$ cat config.mk
export PLATFORM = ihp-sg13g2
export DESIGN_NAME = packet_serializer
export DESIGN_NICKNAME = d
export VERILOG_FILES = /design/src/rtl/packet_types_pkg.sv /design/src/rtl/types_pkg.sv /design/src/rtl/flit_header_gen.sv /design/src/rtl/packet_serializer.sv
export SDC_FILE = /design/constraint.sdc
export NUM_CORES = 1
export LEC_CHECK = 0
export ABC_AREA = 1
export BUFFER_PORTS_ARGS = -buffer_cell sg13g2_buf_4
export CAP_MARGIN = 15
export CORE_MARGIN = 20
export CORE_UTILIZATION = 55
export CTS_CLUSTER_SIZE = 5
export DETAILED_ROUTE_END_ITERATION = 8
export GPL_TIMING_DRIVEN = 1
export PLACE_DENSITY = 0.95
export REMOVE_ABC_BUFFERS = 1
export SLEW_MARGIN = 5
export SYNTH_ARGS = -nofsm -noshare
export SYNTH_HDL_FRONTEND = slang
export SYNTH_SLANG_ARGS = --single-unit
$ cat constraint.sdc
create_clock -name nocclk -period 2.75 [get_ports nocclk]
set_input_delay 0.275 -clock nocclk [delete_from_list [all_inputs] [get_ports nocclk]]
set_output_delay 0.275 -clock nocclk [all_outputs]
set_load 0.05 [all_outputs]
$ cat src/rtl/packet_types_pkg.sv
// rtl/packet_types_pkg.sv - serializer FSM states and packet length limits.
package packet_types;

  typedef enum logic {
    IDLE = 1'b0,
    SEND = 1'b1
  } ser_state_t;

  localparam int MIN_NUM_OF_FLIT = 2;

endpackage

$ cat src/rtl/types_pkg.sv
// rtl/types_pkg.sv - flit, flit id and flit type definitions shared across the NoC.
package types;

  typedef logic [3:0] flit_num_t;
  typedef logic [2:0] packet_id_t;

  typedef enum logic [1:0] {
    BODY = 2'b00,
    HEAD = 2'b01,
    TAIL = 2'b10
  } flit_type_t;

  typedef struct packed {
    packet_id_t packet_id;
    flit_num_t  flit_num;
  } flit_id_t;

  typedef struct packed {
    flit_type_t  flittype;
    flit_id_t    flit_id;
    logic [15:0] payload;
  } flit_t;

endpackage

$ cat src/rtl/flit_header_gen.sv
// rtl/flit_header_gen.sv - stamps flittype, flit_num and packet_id onto a payload flit.
module flit_header_gen
  import types::*;
(
  input  flit_t      i_flit,
  input  flit_num_t  i_k,
  input  flit_num_t  i_num,
  input  packet_id_t i_id,
  output flit_t      o_flit
);

  always_comb begin
    o_flit = i_flit;
    if (i_k == '0) begin
      o_flit.flittype = HEAD;
    end else if (i_k == i_num - flit_num_t'(1)) begin
      o_flit.flittype = TAIL;
    end else begin
      o_flit.flittype = BODY;
    end
    o_flit.flit_id.flit_num  = i_k;
    o_flit.flit_id.packet_id = i_id;
  end

endmodule

$ cat src/rtl/packet_serializer.sv
// rtl/packet_serializer.sv - captures a whole packet and emits it one stamped flit per handshake.
module packet_serializer #(
  parameter int MAX_NUM_OF_FLIT = 8,
  parameter int MIN_NUM_OF_FLIT = packet_types::MIN_NUM_OF_FLIT
) (
  input  logic                                 nocclk,
  input  logic                                 rst_n,
  input  types::flit_t [MAX_NUM_OF_FLIT-1:0]   tx_flits,
  input  types::flit_num_t                     tx_num_flit,
  input  logic                                 tx_packet_valid,
  output logic                                 tx_packet_ready,
  output types::flit_t                         next_flit,
  output logic                                 next_flit_valid,
  input  logic                                 next_flit_ready,
  output types::packet_id_t                    sent_packet_id,
  output logic                                 tx_packet_done,
  output logic                                 tx_packet_error
);

  import types::*;
  import packet_types::*;

  localparam int IDX_W = (MAX_NUM_OF_FLIT > 1) ? $clog2(MAX_NUM_OF_FLIT) : 1;
  localparam flit_num_t MinNum = flit_num_t'(MIN_NUM_OF_FLIT);
  localparam flit_num_t MaxNum = flit_num_t'(MAX_NUM_OF_FLIT);

  ser_state_t                        r_state;
  ser_state_t                        w_state_nxt;
  flit_t [MAX_NUM_OF_FLIT-1:0]       r_flits;
  flit_num_t                         r_num;
  flit_num_t                         r_k;
  packet_id_t                        r_id;
  packet_id_t                        r_id_cnt;
  logic                              r_done;
  logic                              r_error;

  logic                              w_legal;
  logic                              w_accept;
  logic                              w_hs;
  logic                              w_last;
  logic [IDX_W-1:0]                  w_idx;
  flit_t                             w_stamped;

  assign w_legal  = (tx_num_flit >= MinNum) && (tx_num_flit <= MaxNum);
  assign w_accept = tx_packet_valid && (r_state == IDLE);
  assign w_hs     = next_flit_ready && (r_state == SEND);
  assign w_last   = (r_k == r_num - flit_num_t'(1));
  assign w_idx    = r_k[IDX_W-1:0];

  flit_header_gen u_header_gen (
    .i_flit (r_flits[w_idx]),
    .i_k    (r_k),
    .i_num  (r_num),
    .i_id   (r_id),
    .o_flit (w_stamped)
  );

  always_ff @(posedge nocclk or negedge rst_n) begin
    if (!rst_n) begin
      r_state <= IDLE;
    end else begin
      r_state <= w_state_nxt;
    end
  end

  always_comb begin
    w_state_nxt     = r_state;
    tx_packet_ready = 1'b0;
    next_flit_valid = 1'b0;
    next_flit       = '0;
    case (r_state)
      IDLE: begin
        tx_packet_ready = 1'b1;
        if (tx_packet_valid && w_legal) begin
          w_state_nxt = SEND;
        end
      end
      SEND: begin
        next_flit_valid = 1'b1;
        next_flit       = w_stamped;
        if (next_flit_ready && w_last) begin
          w_state_nxt = IDLE;
        end
      end
      default: w_state_nxt = IDLE;
    endcase
  end

  // Illegal lengths are consumed in IDLE but never touch the capture or id state.
  always_ff @(posedge nocclk or negedge rst_n) begin
    if (!rst_n) begin
      r_flits  <= '0;
      r_num    <= '0;
      r_k      <= '0;
      r_id     <= '0;
      r_id_cnt <= '0;
      r_done   <= 1'b0;
      r_error  <= 1'b0;
    end else begin
      r_done  <= w_hs && w_last;
      r_error <= w_accept && !w_legal;
      if (w_accept && w_legal) begin
        r_flits  <= tx_flits;
        r_num    <= tx_num_flit;
        r_k      <= '0;
        r_id     <= r_id_cnt;
        r_id_cnt <= r_id_cnt + packet_id_t'(1);
      end else if (w_hs && !w_last) begin
        r_k <= r_k + flit_num_t'(1);
      end
    end
  end

  assign sent_packet_id  = r_id;
  assign tx_packet_done  = r_done;
  assign tx_packet_error = r_error;

endmodule

==> results.yml, run 1 <==
outcome:
  status: "finished with violations"
  failed_checks: "fanout limit"
cells_and_area:
  area_delta_synth_final_pct: 34.2
  layout-drive-gt1-share_pct: 28.9
  multi_input_area_um2: 4200
  antenna_cells: 0
  regArea_um2: 7100
  fin_util_pct: 75.7
  fillers: 757
  fin_nets: 976
  final_area_um2: 15900
critical_path:
  critPathLaunchType: "register"
  worst-r2r-cell-count: 8
  crit_slowest_cell: "nor2b_1"
  max_stage_delay_ps: 420
  cpMostUsedCell: "buf_4"
  rrSetupSlack_ps: 1010
  crit_fanout: 8
  crit_path_start: "r_k[1]$_DFFE_PN0P_"
  critical_path_required_ps: 2480
  critPathKind: "register to primary output"
  path_cells: "nor2b_1, buf_4, buf_1, a22oi_1, a21oi_1, or2_1, buf_4"
  cp-endpoint: "next_flit[12]"
  worstPathArrival_ps: 2000
  endpoint_kind: "primary output"
  r2r_end: "r_flits[161]$_DFFE_PN0P_"
  timing.rr.start: "r_state$_DFF_PN0_"
placement:
  portBuffers: 167
  hpwl_mm: 20.1
  gp_congestion: 0.567
  placed_cell_area_um2: 14300
synthesis:
  yosys.area.top_type: "dfrbpq_1"
  synth.area.top_cells: "dfrbpq_1 (60%), mux2_1 (20%), a22oi_1 (5.9%)"
  yosys_warnings: 1
  synth_cells: 521
  synth_top_cell_area_share_pct: 59.9
  ys_seq_area_share_pct: 59.9
  synth.distinct_cells: 22
  mappedNetlistArea_um2: 11900
  synth_seq_cells: 145
  avgSynthCellArea_um2: 22.8
run:
  max_cap_viol_count: 0
global_routing:
  grt_pass1_wl_mm: 40.9
  grt_pass1_vias: 5371
  gr-total-overflow: 0
  grt_util_all_layers_pct: 10.5
  antenna_found_initial: 0
  grt_max_degree: 17
power:
  irDropWorstVdd_v: 0.00895
  power_mw: 9.91
  leakagePower_nw: 490
  powerDensity_nw_per_um2: 623
detailed_routing:
  drt_first_pass_iters: 4
  num_vias: 4970
  viasPerCell: 6.36
  metal4WireLength_um: 802
  drtAntennaViolNets: 0
  wl_metal2_mm: 15.1
  detailedRoute.firstIterationViolations: 354
  finalWirelength_mm: 27.0
  wire_per_inst_um: 34.6
  dr_wl_metal3_mm: 11.1
  drc: 0
floorplanning:
  die_area_um2: 34900
  die_y_um: 187
  start_util_pct: 56.4
  n_tap_cell: 0
  ios: 240
  row_count: 38
  core_area_um2: 21000
  fp.dieW_um: 187
clock_tree:
  cts_tree: "done"
  cts_hold_buf: 0
  clk_latency_ps: 370
  cts.path.max_buffers: 3
  numCtsBuffers: 49
  htree_levels: 5
  cts_setup_buffers: 0
  root_buffer: "buf_8"
  cts_sinks: 145
  cts-resized-gates: 0
  clk_pin_slew_worst_paths_ps: 30
timing:
  tns_ps: 0
  rsz0062_at_grt: "false"
  slew_viol_final: 0
  drv_fanout: 1
  final-setup-viol-count: 0
  maxSlewHeadroom_pct: 83.0
  tightest_slew_ps: 427
  clock.fmax_mhz: 440
  clock_skew_ps: 6.34
  period_share_pct: 82.7
  hold_viol: 0
  period_minus_slack_ps: 2270
worst_hold_path:
  hp-class: "primary input to register"
  min-delay-start: "tx_flits[130]"
  holdPathStages: 2
## cell families after synthesis
logic type / after synthesis / share of synthesized area, %
buf+inv: 57 / 4.67
mux: 130 / 19.9
simple gates: 75 / 5.37
flops: 145 / 59.9
compound gates: 104 / 8.92
xor+xnor: 10 / 1.22
## worst min path at each step
stage	to	slack, ps
finish	r_flits[130]$_DFFE_PN0P_	100
global route	r_flits[130]$_DFFE_PN0P_	70
CTS	r_flits[135]$_DFFE_PN0P_	80
detailed placement	r_id_cnt[1]$_DFFE_PN0P_	290
global placement	r_id_cnt[0]$_DFFE_PN0P_	270
floorplan	r_id_cnt[1]$_DFFE_PN0P_	260
## report_power, final
part | switching (mW) | internal [mW]
registers | 0.438 | 4.26
clock network | 0.754 | 1.74
logic | 1.46 | 1.25
## critical path: cells and delay by family, from the launching register on
family,cells,cell delay [ps]
DFF,1,280
AOI/OAI and AO/OA,2,240
and+or+nand+nor,2,530
buffers and inverters,3,580
## sequential cells by signal (all words and copies together), names as in the netlist
signal / flops
tx_packet_error: 1
r_num: 4
r_flits: 128
sent_packet_id: 3
r_state: 1
tx_packet_done: 1
r_k: 4
r_id_cnt: 3
## cells in the mapped netlist
library cell,count
dfrbpq_1,145
xor2_1,3
a22oi_1,64
nand4_1,3
mux2_1,130
inv_2,2
buf_8,2
nor2_2,4
o21ai_1,7
buf_1,6
inv_1,18
nand2_1,26
a21oi_1,33
nand3_1,7
nor2b_1,4
nor3_1,4
buf_4,16
or2_1,16
buf_2,13
nor2_1,8
nand2_2,3
xnor2_1,7
## cell usage in the layout (no fill, tap or decap)
cell type  netlist  final
nor3_1           4      4
or2_1           16     16
buf_4           16    168
buf_16           0     16
dfrbpq_1       145    145
xnor2_1          7      7
inv_2            2      2
nand2_2          3      3
buf_8            2     33
buf_1            6     65
nand4_1          3      3
xor2_1           3      3
mux2_1         130    130
a21oi_1         33     33
nor2b_1          4      4
nor2_1           8      8
nand3_1          7      7
nor2_2           4      4
nand2_1         26     26
o21ai_1          7      7
inv_1           18     33
a22oi_1         64     64
## area by class of cell
cell class | instances | area share, %
Sequential cell | 145 | 44.6
Multi-Input combinational cell | 319 | 26.4
Timing Repair Buffer | 233 | 18.3
Clock buffer | 49 | 9.45
Inverter | 20 | 0.707
Clock inverter | 15 | 0.513
## metrics by stage
step                      setup slack, ps  cells  hold slack (ps)
after floorplan                      58.2    484              260
after global routing                  299    781             72.8
final                                 476    781             99.7
after CTS                             478    781             82.3
after global placement                936    717              271
after detailed placement              905    717              288
## metal layers
layer   track usage, %  part of all wire (%)  vias to the layer above
Metal2            27.9                    56                     2335
Metal3            15.3                    41                      131
Metal5               0                 0.026                        -
Metal4           0.351                   3.0                        2
Metal1               -                     -                     2502
Note: power is estimated with default switching activity, not from simulation.
==> run 2: changes to the inputs <==
Settings changed: CORE_UTILIZATION 55 to 51, PLACE_DENSITY 0.95 to 0.9.
Clock period 2.75 ns to 2.4 ns, I/O delays scaled along.
==> run 2 against run 1 <==
  * Combinational power grew 15%
  * Highest routed layer unchanged
  * Final cell count grew 1.0%
  * Largest cell class unchanged
  * Register-to-register slack is essentially flat
  * The run still ends with fanout limit unresolved
  * Critical path type unchanged
  * Via count grew 1.9%
  * Power grew 15%
  * Count of clock-buffer cells in the layout is the same
  * Cell area grew 0.41%
  * Sequential cell count is the same
  * Largest power group unchanged
  * Worst setup slack lost 250 ps
  * Clock power grew 15%
==> results.yml, run 2 (synthesis results as in run 1) <==
cells_and_area:
  fillers: 881
  regArea_um2: 7100
  final_common_cell: "buf_4"
  fin_nets: 984
  area_delta_synth_final_pct: 34.8
  largest_reg_flops: 128
  largest_register: "r_flits"
  layout-drive-gt1-share_pct: 29.2
  antenna_cells: 0
  top_regs: "r_flits x128, r_k x4, r_num x4"
  layout_common_cells: "buf_4 (168), dfrbpq_1 (145), mux2_1 (130)"
  fin_util_pct: 71.2
  multi_input_area_um2: 4200
global_routing:
  metal3_usage_pct: 14.3
  metal4_usage_pct: 0.146
  antenna_found_initial: 0
  grt_busiest_layer: "Metal2"
  grt_pass1_wl_mm: 40.2
  gr-total-overflow: 0
  grt_max_degree: 17
  metal2_usage_pct: 25.5
  grt_util_all_layers_pct: 9.66
  grt_pass1_vias: 5460
floorplanning:
  n_tap_cell: 0
  core_area_um2: 22400
  fp.dieW_um: 192
  die_y_um: 192
  row_count: 39
  die_area_um2: 37000
  start_util_pct: 52.9
  ios: 240
clock_tree:
  root_buffer: "buf_8"
  cts.path.max_buffers: 3
  clk_pin_slew_worst_paths_ps: 30
  numCtsBuffers: 49
  cts_tree: "done"
  htree_levels: 5
  cts_sinks: 145
  clk_latency_ps: 360
  cts_hold_buf: 0
  cts-resized-gates: 0
  cts_setup_buffers: 0
timing:
  clock.fmax_mhz: 461
  clock_skew_ps: 4.61
  period_share_pct: 90.4
  drv_fanout: 1
  layout_setup_ws_ps: 230
  final-setup-viol-count: 0
  slew_viol_final: 0
  period_minus_slack_ps: 2170
  rsz0062_at_grt: "false"
  maxSlewHeadroom_pct: 82.1
  hold_viol: 0
  tightest_slew_ps: 449
  tns_ps: 0
  holdWs_ps: 62.6
critical_path:
  critical_path_required_ps: 2160
  worstPathArrival_ps: 1930
  worst-r2r-cell-count: 6
  crit_fanout: 8
  critPathLaunchType: "register"
  critPathKind: "register to primary output"
  endpoint_kind: "primary output"
  rrSetupSlack_ps: 1020
detailed_routing:
  wire_per_inst_um: 33.6
  viasPerCell: 6.42
  num_vias: 5066
  detailedRoute.firstIterationViolations: 267
  drt_first_pass_iters: 4
  finalWirelength_mm: 26.5
  drtAntennaViolNets: 0
  drc: 0
worst_hold_path:
  holdPathStages: 3
  hp-class: "primary input to register"
placement:
  portBuffers: 167
  post-place-ws_ps: 642
  gp_congestion: 0.572
  hpwl_mm: 20.3
power:
  power_mw: 11.4
  powerDensity_nw_per_um2: 712
  leakagePower_nw: 571
  irDropWorstVdd_v: 0.00420
outcome:
  failed_checks: "fanout limit"
  status: "finished with violations"
run:
  max_cap_viol_count: 0
==> run 2: cell types whose count changed in the layout (fill, tap and decap cells not counted) <==
cell | previous run | this run
buf_2 | 0 | 4
buf_1 | 65 | 69
==> run 2: metrics by stage <==
step	area [um2]	instances
floorplan	11400	484
global placement	14400	725
finish	16000	789
global route	16000	789
detailed placement	14400	725
CTS	16000	789
==> run 2: report_power, final <==
| group | internal (mW) | switching (mW) |
|---|---|---|
| combinational | 1.45 | 1.68 |
| sequential | 4.88 | 0.488 |
| clock | 1.99 | 0.878 |
| total | 8.32 | 3.05 |
==> run 2: critical path, stage by stage (launching register included) <==
cell and delay [ps]:
dfrbpq_1 290, nor2b_1 440, buf_2 240, buf_4 160, a22oi_1 70, a21oi_1 100
or2_1 120, buf_4 140
==> run 2: worst paths after layout <==
check	start	endpoint
max	r_k[1]$_DFFE_PN0P_	next_flit[15]
min	next_flit_ready	tx_packet_done$_DFF_PN0_
max reg2reg	r_state$_DFF_PN0_	r_flits[152]$_DFFE_PN0P_
min reg2reg	r_id_cnt[0]$_DFFE_PN0P_	r_id_cnt[0]$_DFFE_PN0P_
max in group asynchronous	rst_n	r_flits[62]$_DFFE_PN0P_
min in group asynchronous	rst_n	r_flits[104]$_DFFE_PN0P_
==> run 2: cell type report <==
class	instances	share of cell area, %
clock buffer	49	9.41
clock inverter	15	0.511
inverter	20	0.704
multi-input combinational	319	26.3
sequential	145	44.5
timing repair buffer	241	18.6
==> run 2: routing by layer <==
| metal | vias to the layer above | wire length, um |
|---|---|---|
| Metal4 | 2 | 546 |
| Metal3 | 129 | 11300 |
| Metal2 | 2421 | 14600 |
| Metal1 | 2514 | - |
| Metal5 | - | 14 |
==> run 3: changes to the inputs <==
Settings changed: RECOVER_POWER set to 100.
==> run 3 against run 2 <==
  * Routed wire length barely moved
  * Via count fell by 0.32%
  * Count of clock-buffer cells in the layout did not move
  * Non-clock buffer count did not move
  * First-iteration DRC count rose by 13%
  * Clock power barely moved
  * The run still ends with fanout limit unresolved
  * Clock skew barely moved
  * Worst hold slack improved by 4.3 ps
  * Worst setup slack got worse by 36 ps
==> results.yml, run 3 (synthesis results as in run 1) <==
global_routing:
  grt_max_degree: 17
  antenna_found_initial: 0
  gr-total-overflow: 0
  grt_pass1_vias: 5460
  grt_util_all_layers_pct: 9.66
  grt_pass1_wl_mm: 40.2
cells_and_area:
  largest_register: "r_flits"
  fillers: 908
  final_area_um2: 15800
  fin_nets: 984
  antenna_cells: 0
  layout_common_cells: "dfrbpq_1 (145), buf_4 (139), mux2_1 (130)"
  top_regs: "r_flits x128, r_k x4, r_num x4"
  stdcell_count: 789
  layout-drive-gt1-share_pct: 25.1
  area_delta_synth_final_pct: 32.9
  largest_reg_flops: 128
  final_common_cell: "dfrbpq_1"
critical_path:
  path_delay_family: "buffers and inverters"
  worstPathArrival_ps: 1970
  path_cells: "nor2b_1, buf_2, buf_1, a22oi_1, a21oi_1, or2_1, buf_1"
  critPathKind: "register to primary output"
  endpoint_kind: "primary output"
  cpMostUsedCell: "buf_1"
  critPathLaunchType: "register"
  max_stage_delay_ps: 430
  crit_buf_inv: 3
  crit_fanout: 8
  critical_path_required_ps: 2160
  crit_slowest_cell: "nor2b_1"
clock_tree:
  cts_hold_buf: 0
  numCtsBuffers: 49
  cts_sinks: 145
  clk_pin_slew_worst_paths_ps: 30
  root_buffer: "buf_8"
  cts-resized-gates: 0
  htree_levels: 5
  cts_tree: "done"
  clk_latency_ps: 360
  cts.path.max_buffers: 3
  cts_setup_buffers: 0
detailed_routing:
  wire_per_inst_um: 33.5
  drtAntennaViolNets: 0
  drc: 0
  drt_first_pass_iters: 5
  num_vias: 5050
  viasPerCell: 6.40
  finalWirelength_mm: 26.5
  detailedRoute.firstIterationViolations: 303
floorplanning:
  start_util_pct: 52.9
  die_area_um2: 37000
  n_tap_cell: 0
  die_y_um: 192
  fp.dieW_um: 192
  row_count: 39
  ios: 240
  core_area_um2: 22400
placement:
  placed_cells: 725
  hpwl_mm: 20.3
  gp_congestion: 0.572
  post-place-ws_ps: 642
  portBuffers: 167
  placed_cell_area_um2: 14400
timing:
  drv_fanout: 1
  final-setup-viol-count: 0
  slew_viol_final: 0
  period_minus_slack_ps: 2210
  tns_ps: 0
  clock.fmax_mhz: 453
  rsz0062_at_grt: "false"
  clock_skew_ps: 4.49
  layout_setup_ws_ps: 193
  hold_viol: 0
  maxSlewHeadroom_pct: 82.6
  period_share_pct: 91.9
  tightest_slew_ps: 436
outcome:
  failed_checks: "fanout limit"
  status: "finished with violations"
power:
  powerDensity_nw_per_um2: 709
  leakagePower_nw: 576
  irDropWorstVdd_v: 0.00412
  power_mw: 11.2
run:
  max_cap_viol_count: 0
worst_hold_path:
  hp-class: "primary input to register"
run 3: cell count changes in the layout (fill, tap and decap cells not counted):
cell     change
buf_4       -29
buf_1       +27
nand2_1      +3
nand2_2      -3
buf_2        +2
inv_1        +2
inv_2        -2
run 3: path summary, 6_finish.rpt:
check	startpoint	endpoint	slack, ps	depth (start not counted)
max in group asynchronous	rst_n	r_flits[62]$_DFFE_PN0P_	1470	4
max reg2reg	r_state$_DFF_PN0_	r_flits[152]$_DFFE_PN0P_	880	6
min in group asynchronous	rst_n	r_flits[104]$_DFFE_PN0P_	320	2
min	tx_flits[0]	r_flits[0]$_DFFE_PN0P_	70	2
max	r_k[1]$_DFFE_PN0P_	next_flit[11]	190	7
min reg2reg	r_id_cnt[0]$_DFFE_PN0P_	r_id_cnt[0]$_DFFE_PN0P_	290	1
run 3: metal layers:
metal / wire length, um / global-route usage, % / up-vias / part of all wire, %
Metal1: - / - / 2514 / -
Metal5: 2 / 0 / - / 0.0076
Metal4: 771 / 0.146 / 2 / 2.9
Metal2: 14400 / 25.5 / 2395 / 54
Metal3: 11300 / 14.3 / 139 / 43
run 3: power by group:
part | internal [mW] | switching [mW] | total [mW]
Combinational | 1.27 | 1.66 | 2.93
Clock | 1.99 | 0.874 | 2.87
Sequential | 4.88 | 0.483 | 5.37
run 3: layout make-up:
type	count	area (um2)	share of cell area [%]
flip-flops and latches	145	7100	45.1
multi-input cells	319	4190	26.6
repair buffers	241	2770	17.6
clock buffers	49	1500	9.55
inverters	20	109	0.691
clock inverters	15	81.6	0.518
run 3: stage by stage:
| stage | util (%) | hold WS (ps) |
|---|---|---|
| CTS | 71.2 | 36.3 |
| global placement | 64.2 | 274 |
| global route | 70.2 | 19.8 |
| floorplan | - | 260 |
| detailed placement | 64.2 | 282 |
| finish | 70.2 | 66.9 |
run 3: worst reg2reg max path: stages (launching register included):
cell and delay [ps]:
dfrbpq_1 250, nor2b_1 90, nand2_1 150, buf_1 200, buf_1 230, buf_1 260, mux2_1 210
